File: src/rtl/uart_pkg.sv
// uart_pkg: shared FSM states, error bit indices and oversample helpers for the UART receiver.
package uart_pkg;
  typedef enum logic [2:0] {IDLE, START, DATA, PARITY, STOP, DONE} state_t;
  localparam int BRK = 0;
  localparam int PAR = 1;
  localparam int FRM = 2;
  localparam int OS_RATIO = 16;
  function automatic int os_ratio();
    return OS_RATIO;
  endfunction
  function automatic int os_div(input int sys, input int baud);
    int d = sys / (baud * OS_RATIO);
    return d < 1 ? 1 : d;
  endfunction
endpackage

File: src/rtl/uart_baud_tick.sv
// uart_baud_tick: one-cycle oversample tick every DIV clocks, restartable so ticks align to a start edge.
module uart_baud_tick #(
  parameter int DIV = 1
) (
  input  logic Clk,
  input  logic Rst,
  input  logic restart,
  output logic tick
);
  localparam int W = DIV > 1 ? $clog2(DIV) : 1;
  localparam logic [W-1:0] LAST = W'(DIV - 1);
  logic [W-1:0] cnt;
  always_ff @(posedge Clk or negedge Rst)
    if (!Rst) begin
      cnt  <= '0;
      tick <= 1'b0;
    end else if (restart) begin
      cnt  <= '0;
      tick <= 1'b0;
    end else begin
      tick <= cnt == LAST;
      cnt  <= cnt == LAST ? '0 : cnt + 1'b1;
    end
endmodule

File: src/rtl/uart_rx.sv
// uart_rx: 16x oversampled UART receiver with even parity, break/frame/parity detection and FIFO push strobe.
module uart_rx
  import uart_pkg::*;
#(
  parameter int SYSCLK_RATE = 100000000,
  parameter int BAUD_RATE   = 9600,
  parameter int DATA_BITS   = 8,
  parameter int PARITY_BIT  = 1,
  parameter int STOP_BITS   = 2
) (
  input  logic                 Clk,
  input  logic                 Rst,
  input  logic                 Rx,
  input  logic                 FIFO_Full,
  output logic [DATA_BITS-1:0] Data_Out,
  output logic                 Data_Valid,
  output logic [2:0]           Rx_Error,
  output logic                 Overrun,
  output logic                 RTS,
  output logic                 Rx_Busy
);
  localparam int OS_DIV = os_div(SYSCLK_RATE, BAUD_RATE);
  state_t               state;
  logic [1:0]           sync;
  logic                 rx_d, rx_s, fall, tick, restart, mid;
  logic                 brk_wait, all_zero, frm, par, brk_n, frm_n, last_stop;
  logic [3:0]           tcnt;
  logic [2:0]           bitcnt;
  logic                 stopcnt;
  logic [DATA_BITS-1:0] shift;

  assign rx_s      = sync[1];
  assign fall      = rx_d & ~rx_s;
  assign restart   = fall & ~brk_wait & (state == IDLE || state == DONE);
  assign mid       = tick & (tcnt == (state == START ? 4'd7 : 4'd15));
  assign brk_n     = all_zero & ~rx_s;
  assign frm_n     = frm | ~rx_s;
  assign last_stop = stopcnt == 1'(STOP_BITS - 1);
  assign Rx_Busy   = state != IDLE;

  uart_baud_tick #(.DIV(OS_DIV)) u_tick (.Clk(Clk), .Rst(Rst), .restart(restart), .tick(tick));

  always_ff @(posedge Clk or negedge Rst)
    if (!Rst) begin
      state      <= IDLE;
      sync       <= 2'b11;
      rx_d       <= 1'b1;
      tcnt       <= '0;
      bitcnt     <= '0;
      stopcnt    <= 1'b0;
      shift      <= '0;
      brk_wait   <= 1'b0;
      all_zero   <= 1'b0;
      frm        <= 1'b0;
      par        <= 1'b0;
      Data_Out   <= '0;
      Data_Valid <= 1'b0;
      Rx_Error   <= '0;
      Overrun    <= 1'b0;
      RTS        <= 1'b0;
    end else begin
      sync       <= {sync[0], Rx};
      rx_d       <= rx_s;
      RTS        <= ~FIFO_Full;
      Data_Valid <= 1'b0;
      Overrun    <= 1'b0;
      case (state)
        IDLE:
          if (brk_wait) begin
            // after a break, only a full bit time of idle-high line re-arms edge detection
            if (!rx_s) tcnt <= '0;
            else if (tick) begin
              tcnt <= tcnt + 1'b1;
              if (tcnt == 4'd15) brk_wait <= 1'b0;
            end
          end else if (fall) begin
            state <= START;
            tcnt  <= '0;
          end
        START:
          if (tick) begin
            tcnt <= mid ? 4'd0 : tcnt + 1'b1;
            if (mid) begin
              state    <= rx_s ? IDLE : DATA;
              Rx_Error <= rx_s ? Rx_Error : 3'b000;
              all_zero <= 1'b1;
              frm      <= 1'b0;
              par      <= 1'b0;
              bitcnt   <= '0;
            end
          end
        DATA:
          if (tick) begin
            tcnt <= tcnt + 1'b1;
            if (mid) begin
              shift    <= {shift[DATA_BITS-2:0], rx_s};
              all_zero <= brk_n;
              bitcnt   <= bitcnt + 1'b1;
              stopcnt  <= 1'b0;
              if (bitcnt == 3'(DATA_BITS - 1)) state <= PARITY_BIT != 0 ? PARITY : STOP;
            end
          end
        PARITY:
          if (tick) begin
            tcnt <= tcnt + 1'b1;
            if (mid) begin
              par      <= rx_s ^ (^shift);
              all_zero <= brk_n;
              state    <= STOP;
            end
          end
        STOP:
          if (tick) begin
            tcnt <= tcnt + 1'b1;
            if (mid) begin
              frm      <= frm_n;
              all_zero <= brk_n;
              stopcnt  <= stopcnt + 1'b1;
              if (last_stop) begin
                state         <= DONE;
                Data_Out      <= shift;
                Rx_Error[BRK] <= brk_n;
                Rx_Error[PAR] <= par & ~brk_n;
                Rx_Error[FRM] <= frm_n & ~brk_n;
                Data_Valid    <= ~FIFO_Full;
                Overrun       <= FIFO_Full;
                brk_wait      <= brk_n;
              end
            end
          end
        DONE: begin
          tcnt  <= '0;
          state <= restart ? START : IDLE;
        end
        default: state <= IDLE;
      endcase
    end
endmodule

File: config.mk
export PLATFORM = ihp-sg13g2
export DESIGN_NAME = uart_rx
export DESIGN_NICKNAME = d
export VERILOG_FILES = /design/src/rtl/uart_pkg.sv /design/src/rtl/uart_baud_tick.sv /design/src/rtl/uart_rx.sv
export SDC_FILE = /design/constraint.sdc
export NUM_CORES = 1
export LEC_CHECK = 0
export BUFFER_PORTS_ARGS = -buffer_cell sg13g2_buf_2
export CAP_MARGIN = 10
export CORE_ASPECT_RATIO = 1.75
export CORE_UTILIZATION = 59
export DETAILED_ROUTE_END_ITERATION = 10
export PLACE_DENSITY = 0.82
export SLEW_MARGIN = 15
export SYNTH_ARGS = -nofsm -noshare
export SYNTH_HDL_FRONTEND = slang
export SYNTH_SLANG_ARGS = --single-unit
export TNS_END_PERCENT = 100
File: constraint.sdc
create_clock -name Clk -period 1.4 [get_ports Clk]
set_clock_uncertainty 0.1 [all_clocks]
set_input_delay 0.28 -clock Clk [delete_from_list [all_inputs] [get_ports Clk]]
set_output_delay 0.28 -clock Clk [all_outputs]
set_load 0.02 [all_outputs]
Yosys cells after proc, flatten, opt, wreduce, memory -nomap -nowiden
Index checks and enable logic that the tools add are counted.
{"block": "classes", "reduce_logical": 23, "eq_ne": 25, "n_addsub": 4, "muxes": 70, "bitwise": 13}
{"cell": "$mux W3", "n": 22}
{"cell": "$mux W1", "n": 29}
{"cell": "$mux W4", "n": 7}
{"cell": "$reduce_and A5 Y1", "n": 5}
{"cell": "$mux W10", "n": 2}
{"cell": "$ne A2 B2 Y1 const B", "n": 9}
{"cell": "$pmux W3 S6", "n": 1}
{"cell": "$pmux W4 S4", "n": 1}
{"cell": "$ne A2 B1 Y1 const B", "n": 6}
{"cell": "$pmux W3 S2", "n": 2}
{"cell": "$reduce_and A12 Y1", "n": 1}
{"cell": "$reduce_bool A2 Y1", "n": 6}
{"cell": "$add A10 B1 Y10 const B", "n": 1}
{"cell": "$eq A10 B10 Y1 const B", "n": 1}
{"cell": "$pmux W1 S2", "n": 5}
{"cell": "$eq A3 B3 Y1 const B", "n": 3}
{"cell": "$reduce_and A4 Y1", "n": 2}
{"cell": "$reduce_xor A8 Y1", "n": 1}
{"cell": "$and A1 B1 Y1", "n": 7}
{"cell": "$reduce_and A7 Y1", "n": 1}
{"cell": "$eq A3 B2 Y1 const B", "n": 2}
{"cell": "$reduce_and A3 Y1", "n": 2}
{"cell": "$add A4 B1 Y4 const B", "n": 1}
{"cell": "$eq A4 B4 Y1", "n": 1}
{"cell": "14 further kinds", "n": 17}
{"block": "word_totals", "output_inout_bits": 15, "ff_bits": 51, "wordCells": 153, "inputBits": 4}

Logic depth before layout (Yosys ltp)
Gate-level depths: netlist of run 1.
{"block": "depth", "word_depth": 8, "depth_mapped": 7, "ltp_nobuf": 5}

Modules after synthesis
Synthesis of run 1 repeated with hierarchy kept, for this count alone.
{"block": "unflattened", "hier_cells": 248, "area_unflattened_um2": 4561.3}
{"module": "uart_rx", "seq_area_each_um2": 1959.6, "cells_per_inst": 199, "area_per_inst_um2": 3634.1, "instances": 1}
{"module": "uart_baud_tick", "seq_area_each_um2": 538.9, "cells_per_inst": 49, "area_per_inst_um2": 927.2, "instances": 1}

Worst setup path after synthesis of run 1
No wires, ideal clock.
{"block": "synth_path", "kind": "register to register", "startpoint": "register u_tick.tick", "endpoint": "register bitcnt[2]", "path_stages_with_launch": 7, "setup_ns": 0.128, "period_less_slack_ns": 1.132, "setup_slack_ns": 0.268, "arrival_ns": 0.904, "required_ns": 1.172, "n_path_buf": 1, "path_cell_list": "dfrbpq_1 -> and4_2 -> buf_8 -> nand4_1 -> nor3_1 -> o21ai_1 -> o21ai_1"}
{"block": "synth_via", "elab_chain_len": 3, "word_cells_on_any_way": 6, "cone_classes": "4 x eq/ne; 1 x bitwise; 1 x reduce/logical"}
{"item": "start: declaration", "line": "uart_baud_tick.sv:8", "rtl": "output logic tick"}
{"item": "start signal: assignment", "line": "uart_baud_tick.sv:16", "rtl": "tick <= 1'b0;"}
{"item": "start signal: assignment", "line": "uart_baud_tick.sv:19", "rtl": "tick <= 1'b0;"}
{"item": "start signal: assignment", "line": "uart_baud_tick.sv:21", "rtl": "tick <= cnt == LAST;"}
{"item": "$and A1 B1 Y1", "line": "uart_rx.sv:35", "rtl": "assign mid = tick & (tcnt == (state == START ? 4'd7 : 4'd15));"}
{"item": "$ne A2 B2 Y1 (no line)"}
{"item": "$reduce_and A5 Y1 (no line) (*)"}
{"item": "end signal: assignment", "line": "uart_rx.sv:98", "rtl": "bitcnt <= bitcnt + 1'b1;"}
{"item": "end: declaration", "line": "uart_rx.sv:28", "rtl": "logic [2:0] bitcnt;"}
Mark *: on every way between the ends. The rest lies on a longest branch, timed or not.
A chain may end at the register's enable or synchronous reset.

Final worst setup path of run 1
{"block": "layout_path", "startpoint": "register tcnt[1]", "endpoint": "register Data_Out[4]"}
{"block": "layout_via", "elab_chain_len": 3}
{"item": "start: declaration", "line": "uart_rx.sv:27", "rtl": "logic [3:0] tcnt;"}
{"item": "start signal: assignment", "line": "uart_rx.sv:73", "rtl": "tcnt <= tcnt + 1'b1;"}
{"item": "start signal: assignment", "line": "uart_rx.sv:82", "rtl": "tcnt <= mid ? 4'd0 : tcnt + 1'b1;"}
{"item": "start signal: assignment", "line": "uart_rx.sv:94", "rtl": "tcnt <= tcnt + 1'b1;"}
{"item": "$eq A4 B4 Y1", "line": "uart_rx.sv:35"}
{"item": "$and A1 B1 Y1", "line": "uart_rx.sv:35"}
{"item": "$reduce_and A4 Y1 (no line)"}
{"item": "end signal: assignment", "line": "uart_rx.sv:121", "rtl": "Data_Out <= shift;"}
{"item": "end: declaration", "line": "uart_rx.sv:15", "rtl": "output logic [DATA_BITS-1:0] Data_Out,"}
No other way between the ends.

==> results summary, run 1 <==
For this design, the sink count on the clock tree is 51. The height of the chip is around 150 um. The wire length on Metal2 came out at a little under 4000 um.

The tightest min-delay check is of the in2reg type. In this run the mean area of a mapped cell was ~19 um2. The antenna violation net count after detailed routing came out at 0. The count of buffers from port buffering came out at 18.

The final-layout fill cell count is approximately 370. The routed wire length is approximately 7000 um. The required time of the worst setup path came out at 1420 ps. Data on the critical path arrives at its endpoint at about 1300 ps.

The length of the first detailed-routing pass in iterations is 4. The floorplan has 30 rows. The count of inserted antenna diode cells is 0. The share of synthesized area occupied by flip-flops and latches is 0.531. The number of hold violations in the final report was 0. The maximum clock insertion buffer count came out at 2. After detailed routing, the Metal4 layer carries 508 um of wire. For this design, the slowest cell found on the critical path is sg13g2_dfrbpq_1. Of the total power, the clock network draws 0.166.

The area growth from synthesis to final layout came out at 7.36%. Walking the worst path, the cells encountered are and4_2, and2_1, nand4_1, buf_1, mux2_1. After routing the design area is 0.00505 mm2. The number of distinct library cells after synthesis came out at 34. Summed over all instances, the cell type with the most area after synthesis is sg13g2_dfrbpq_1.

The H-tree depth reported by CTS is 3. The family with the most delay on the worst path is simple AND/OR/NAND/NOR gates. Together, buffers and inverters on the worst path number 1. The critical path launch point type is a flop. The worst hold path begins at Rx.

The relative slew slack is 0.902. The total power consumption of the routed design is approximately 3300 uW. The average vias per placed instance is ~6.2. The estimated wirelength of the detail-placed design is between 5000 and 6000 um.

The flow inserted 0 tap cells. The TritonCTS clock tree is done. The share of total power dissipated in sequential elements is 0.671. The total nets after synthesis is between 200 and 300. The worst register-to-register path begins at tcnt[1]. In this run the count of I/O pins placed on the die edge is 19. The multi-input logic area came out at 0.00192 mm2. The count of nets after finishing came out at 305. The number of remaining DRC errors is 0. Setup repair after global routing could not meet its margin everywhere. Of the total power, combinational logic draws 0.162.

The clock reaches the later pin of the worst-skew pair after 240 ps. Yosys instantiated no cell more often than sg13g2_dfrbpq_1. The detailed-route via count came out at approximately 1.9k. Sorting the synthesized cells by how often they occur yields sg13g2_dfrbpq_1 (51), sg13g2_mux2_1 (22), sg13g2_nor2_1 (20), sg13g2_o21ai_1 (20), sg13g2_nand2_1 (19). The congestion estimate from routability-driven global placement came to 0.493.

At the pin with the least slew margin, the transition time is 245 ps. The worst-case IR drop observed on VDD is slightly below 9 mV. Counting flops and latches in the post-synthesis netlist gives 51. The fraction of power spent switching nets came out at 0.211. In the detailed route, the total length drawn on Metal3 is ~2600 um.

Static timing analysis puts the maximum clock frequency at approximately 760 MHz. The net switching power came out at roughly 690 uW. The wire length of the first global-routing pass is between 10000 and 15000 um. In this run the static leakage power is 0.187 uW. Ranked by total cell area, the synthesized netlist is headed by sg13g2_dfrbpq_1 (53%), sg13g2_mux2_1 (8.5%), sg13g2_o21ai_1 (3.9%). The areal power density over the cells came out at approximately 650 mW/mm2. Of the post-synthesis cell area, the dominant cell type holds 0.531. The total count of max-transition violations in the final report came out at 0. The root buffer cell chosen for the clock tree is sg13g2_buf_4. The number of antenna violations at the first check in global routing came out at 0. The global-route congestion overflow total came out at 0. The clock-pin slew on the worst setup and hold paths is ~50 ps. In the synthesized netlist, the number of instances is approximately 250.

The maximum net fanout on the critical path came out at 5. The first routing iteration left roughly 140 violations. The total of hold buffers inserted after clock tree synthesis came out at 0.

The share of the clock period used by the worst path after layout is 0.939. The largest net degree at the start of global routing came out at 9. The sequential cell area is around 0.0025 mm2.

The global-route total usage across every layer came out at 0.0680. The main flop type after synthesis is sg13g2_dfrbpq_1. The biggest cell delay along the critical path is around 230 ps. The cell total after placement is a little under 300. The fraction of final layout cells sized beyond drive strength 1 is 0.138. The max-cap violation count came out at 0. The die is between 100 and 150 um wide. The cell-internal power is 2580 uW.

The synthesis warning total came out at 1. The synthesized netlist occupies a cell area of approximately 0.0047 mm2. The final routed wire length divided by cell count is 23.0 um.

STA classifies the critical path endpoint as a flop. The run finished with clean final reports. The starting utilization of the core area came out at 0.618. The final critical path time including I/O delays and setup is between 1000 and 1500 ps. After the flow finishes, the layout carries non-filler instances totaling about 300. Setup violations remaining at the end of the flow were counted as 0. The max-fanout violation count came out at 0. Counting the buffers created by CTS gives 9. The number of global-route vias before repair is 1888. The critical path starts at tcnt[1]. The die covers between 0.015 and 0.02 mm2. The core region is roughly 0.0076 mm2. After detailed placement, the total cell area comes to 0.00489 mm2.

The worst setup path is of the reg2reg kind.
-- cell families after synthesis --
group,count (synthesis),share of synthesized area
compound gates,37,0.0755
xor+xnor,18,0.0555
buf+inv,28,0.0628
flops,51,0.531
mux,22,0.0848
simple gates,98,0.190
-- registers in the layout, summed over array words and instances (netlist names), 2 cells and up --
signal	cells
state	3
Data_Out	8
Rx_Error	3
shift	8
bitcnt	3
u_tick.cnt	10
sync	2
tcnt	4
-- final cells by class --
cell class                      instances  share of cell area
Timing Repair Buffer                   46              0.0758
Multi-Input combinational cell        175               0.379
Clock buffer                            9              0.0259
Clock inverter                          5             0.00539
Sequential cell                        51               0.494
Inverter                               18              0.0194
-- worst paths after layout --
path / end / slack, ps / cells after the start
min reg2reg: sync[1] / 100 / 0
min in group asynchronous: sync[0] / 190 / 1
min: sync[0] / 50 / 2
max reg2reg: Data_Out[4] / 80 / 5
max in group asynchronous: Rx_Error[2] / 690 / 3
max: Data_Out[4] / 80 / 5
-- power by group through the flow --
stage,registers (uW),logic (uW),clock network [uW]
floorplan,2190,458,0
global placement,2220,509,0
detailed placement,2220,526,0
CTS,2190,528,560
global route,2200,590,614
finish,2190,530,543
-- through the flow --
stage	util	setup slack (ps)	setup TNS [ps]	hold slack [ps]
2_1_floorplan	-	268	0	83.6
3_3_place_gp	0.642	132	0	87.5
3_5_place_dp	0.642	92.7	0	88.5
4_1_cts	0.662	65.5	0	42.3
5_1_grt	0.663	-4.66	-4.66	27.2
6_report	0.663	84.8	0	51.6
-- worst reg2reg max path: stages (launching register included) --
cell	delay [ps]
sg13g2_dfrbpq_1	230
sg13g2_and4_2	210
sg13g2_and2_1	140
sg13g2_nand4_1	200
sg13g2_buf_1	180
sg13g2_mux2_1	160
-- per-layer routing --
metal,GRT usage,vias to the layer above,share of wire
Metal2,0.199,799,0.55
Metal1,-,1003,-
Metal5,0,-,0
Metal4,0.00464,2,0.073
Metal3,0.0845,78,0.38
-- repair_timing --
action / in CTS / in global routing
setup endpoints to repair: 0 / 3
setup buffers: 0 / 0
resized for setup: 0 / 2
-- layout by cell type (no fill, tap or decap) --
cell | synthesis | routed
sg13g2_and3_1 | 1 | 1
sg13g2_and4_1 | 1 | 1
sg13g2_buf_2 | 1 | 23
sg13g2_nand4_1 | 9 | 9
sg13g2_inv_1 | 18 | 23
sg13g2_nor3_1 | 4 | 4
sg13g2_and4_2 | 1 | 1
sg13g2_nand2b_2 | 1 | 1
sg13g2_nand2b_1 | 10 | 10
sg13g2_nor4_1 | 1 | 1
sg13g2_mux2_1 | 22 | 22
sg13g2_nor2b_2 | 1 | 1
sg13g2_xnor2_1 | 10 | 10
sg13g2_or2_1 | 5 | 5
sg13g2_a21oi_1 | 8 | 8
sg13g2_nor2_1 | 20 | 20
sg13g2_buf_1 | 3 | 22
sg13g2_nor2_2 | 2 | 2
sg13g2_buf_4 | 2 | 10
sg13g2_dfrbpq_1 | 51 | 51
sg13g2_o21ai_1 | 20 | 20
sg13g2_and2_1 | 6 | 6
sg13g2_nand3b_1 | 2 | 2
sg13g2_nor2b_1 | 1 | 1
sg13g2_nor3_2 | 2 | 2
sg13g2_nand2_2 | 1 | 2
sg13g2_a21o_1 | 2 | 2
sg13g2_a22oi_1 | 7 | 7
sg13g2_xor2_1 | 8 | 8
sg13g2_nand2_1 | 19 | 18
sg13g2_or3_1 | 2 | 2
sg13g2_nand3_1 | 9 | 9
No activity file was read; power rests on OpenSTA's default activity.
==> run 2, diff against run 1 <==
--- a/config.mk
+++ b/config.mk
@@ -5,6 +5,7 @@
 export SDC_FILE = /design/constraint.sdc
 export NUM_CORES = 1
 export LEC_CHECK = 0
+export ABC_AREA = 1
 export BUFFER_PORTS_ARGS = -buffer_cell sg13g2_buf_2
 export CAP_MARGIN = 10
 export CORE_ASPECT_RATIO = 1.75
==> results summary, run 2 <==
The tool flagged a number of max-cap violations equal to 0. The detailed-route via count came out at roughly 2.1k. The largest registers in the layout are u_tick.cnt x10, Data_Out x8, shift x8. After detailed routing, the average wire length per cell comes to slightly below 20 um. The synthesized area divided by synthesized cell count is roughly 15 um2.

The H-tree was split into 3 levels. Among all flip-flop cells after synthesis, the most frequent one is sg13g2_dfrbpq_1. The number of well taps came out at 0. Setup violations remaining at the end of the flow were counted as 0. The synthesized flop and latch total is 51. The max-fanout violation count is 0. Setup repair after global routing left no endpoint under its margin.

The count of nets after finishing came out at 368. The largest single stage delay on the critical path is approximately 210 ps. The signal on the critical path passes through inv_4, nand2_2, nor2_2, nand2_2, nand2_2, nand2_2, inv_2, nand3_1, buf_2, buf_4, o21ai_1. The first routing iteration left between 150 and 200 violations. The total core area came out at 0.00757 mm2. Yosys instantiated no cell more often than sg13g2_nand2_1. The number of remaining DRC errors came out at 0. The estimated wirelength of the detail-placed design came out at slightly below 6000 um. The height of the chip is around 150 um. The highest attainable clock frequency came out at about 770 MHz. The relative slew slack came out at 0.912. The overall die area is ~0.016 mm2. Prior to clock tree synthesis, the placed netlist has a worst setup slack of 46.2 ps. The I/O pin total came out at 19.

The amount of wire on Metal3 after detailed routing came out at around 2600 um. The final instance area is just over 0.005 mm2. In the final layout, the share of cells above drive strength 1 is 0.158. The floorplan has 30 rows. The worst ir drop on vdd came out at 7.22 mV.

The synthesis warning total came out at 1. The TritonCTS clock tree is done. The area share of the largest cell type after synthesis came out at 0.535. Sorting the synthesized cells by area gives the leading types as sg13g2_dfrbpq_1 (53%), sg13g2_nand2_1 (9.8%), sg13g2_o21ai_1 (5.6%). The sum of negative setup slack is 0 ps.

For the worst setup path, the data required time is ~1400 ps. The number of antenna violations at the first check in global routing came out at 0. The maximum clock insertion buffer count is 2. The post-synthesis instance area is 0.00467 mm2. The placed cell area came out at around 0.005 mm2. The routed wire length is approximately 7200 um. The number of hold violations in the final report is 0. The library cell used most frequently in the layout, excluding fill and tap cells, is sg13g2_nand2_1.

The worst setup slack after layout came out at approximately 100 ps. The static leakage came out at approximately 0.17 uW. The commonest cells after synthesis are sg13g2_nand2_1 (63), sg13g2_dfrbpq_1 (51), sg13g2_inv_1 (39).

The flow ran to the end, and the final reports show no timing, DRC or antenna violations. The area growth from synthesis to final layout is 11.0%. In this run the top signal layer used is Metal4. The routed wire length on Metal4 came out at between 400 and 500 um.

The clock drives a little over 50 sinks. The share of synthesized area occupied by flip-flops and latches came out at 0.535. The slowest stage of the critical path is the sg13g2_dfrbpq_2 cell.

The largest net degree at the start of global routing came out at 9. The data arrival at the endpoint of the critical path is around 1300 ps. The kind of critical path is reg2reg. The total count of max-transition violations in the final report is 0. The wire length of the first global-routing pass is ~12000 um. Power spread over the standard cell area amounts to 745 mW/mm2. The count of inserted antenna diode cells is 0. The global-route congestion overflow total is 0. The transition time of the tightest slew-check pin came out at approximately 220 ps.

The total nets after synthesis is 312. In this run the horizontal extent of the chip is between 100 and 150 um. After technology mapping, the gate count stands at about 310.

The antenna violation net count after detailed routing came out at 0. The count of buffers from port buffering is 18. The final critical path time including I/O delays and setup is 1300 ps. The clock-pin slew on the worst setup and hold paths came out at 50 ps. More flip-flops sit in one register than any other, and that register is u_tick.cnt. The length of the first detailed-routing pass in iterations is 4. The class of the tightest hold or removal check is in2reg. The weighted congestion at the end of routability-driven global placement is between 0.4 and 0.5. The maximum net fanout on the critical path came out at 8. The number of global-route vias before repair came out at between 2k and 2.5k. The share of the clock period used by the worst path after layout is 0.928. The clock insertion delay at the later pin of the skew report came out at about 230 ps.

After detailed routing, the wire length on Metal2 is about 4200 um. The critical path launch point type is a flop. The average vias per placed instance is around 5.7.

The cell type with the highest occurrence count on the critical path is sg13g2_nand2_2. For this run, the total global-route usage over all layers was measured as 0.0702. The synthesized design spends more area on one cell type than any other, namely sg13g2_dfrbpq_1.

The flip-flop count of the largest register, all copies and words added came out at 10. STA classifies the critical path endpoint as a flop. In the layout the commonest cells are sg13g2_nand2_1 (62), sg13g2_dfrbpq_1 (48), sg13g2_inv_1 (44). The CTS root buffer is sg13g2_buf_4.

The CTS buffer count came out at 9. The starting utilization of the core area is 0.618. The number of distinct library cells after synthesis is 28.
[run 2: cell types whose count changed in the layout (fill, tap and decap cells not counted), sizes merged, moves of 5 or more]
cell | previous run | this run
nand2 | 20 | 71
inv | 23 | 46
mux2 | 22 | 0
nor2 | 22 | 38
o21ai | 20 | 29
nand4 | 9 | 1
nand3 | 9 | 16
nor3 | 6 | 13
xnor2 | 10 | 4
or2 | 5 | 0
[run 2: power by group]
| part | switching [uW] | internal [uW] |
|---|---|---|
| registers | 110 | 2260 |
| logic | 606 | 349 |
| clock network | 298 | 247 |
| total | 1010 | 2850 |
[run 2: worst max-delay path, delay by kind of cell, from the launching register on]
| family | cells | cell delay (ps) |
|---|---|---|
| AO/OA/AOI/OAI | 1 | 100 |
| flip-flops | 1 | 210 |
| AND/OR/NAND/NOR | 6 | 470 |
| buffers and inverters | 4 | 300 |
[run 2: cell type report]
type,count,area (um2)
Clock buffer,9,131
Clock inverter,5,27.2
Fill cell,376,2380
Inverter,41,230
Multi-Input combinational cell,211,1870
Sequential cell,51,2500
Timing Repair Buffer,50,428
[run 2: what timing repair did]
item                                    CTS  global route
hold buffers                              0             0
setup buffers                             0             6
endpoints found under the setup margin    0            29
resized for setup                         0            10
[run 2: worst paths after layout]
path | depth (start not counted) | to | from | slack, ps
setup / recovery | 11 | Data_Out[1] | state[2] | 100
setup reg to reg | 11 | Data_Out[1] | state[2] | 100
hold / removal | 2 | sync[0] | Rx | 50
min in group asynchronous | 1 | Data_Out[7] | Rst | 190
max in group asynchronous | 3 | u_tick.cnt[4] | Rst | 680
hold reg to reg | 0 | sync[1] | sync[0] | 100
[run 2: kinds of logic (layout without fill, tap and decap cells)]
| group | after synthesis | count (layout) | synth area share |
|---|---|---|---|
| buffers and inverters | 46 | 105 | 0.0703 |
| and+or+nand+nor | 157 | 157 | 0.278 |
| AOI/OAI and AO/OA | 46 | 46 | 0.0920 |
| DFF | 51 | 51 | 0.535 |
| xor gates and xnor gates | 8 | 8 | 0.0249 |
[run 2: metal layers]
layer	global-route usage	vias up
Metal1	-	1143
Metal2	0.210	898
Metal3	0.0868	54
Metal4	0.00156	0
Metal5	0	-
[run 2: per-stage QoR]
step | hold slack (ps) | std cells | total power (uW) | utilization
final | 49.4 | 367 | 3870 | 0.686
after global routing | 24.7 | 367 | 4080 | 0.686
after CTS | 39.3 | 361 | 3830 | 0.675
after detailed placement | 88.7 | 347 | 3290 | 0.654
after global placement | 85.2 | 347 | 3260 | 0.654
after floorplan | 83.6 | 308 | 3000 | -
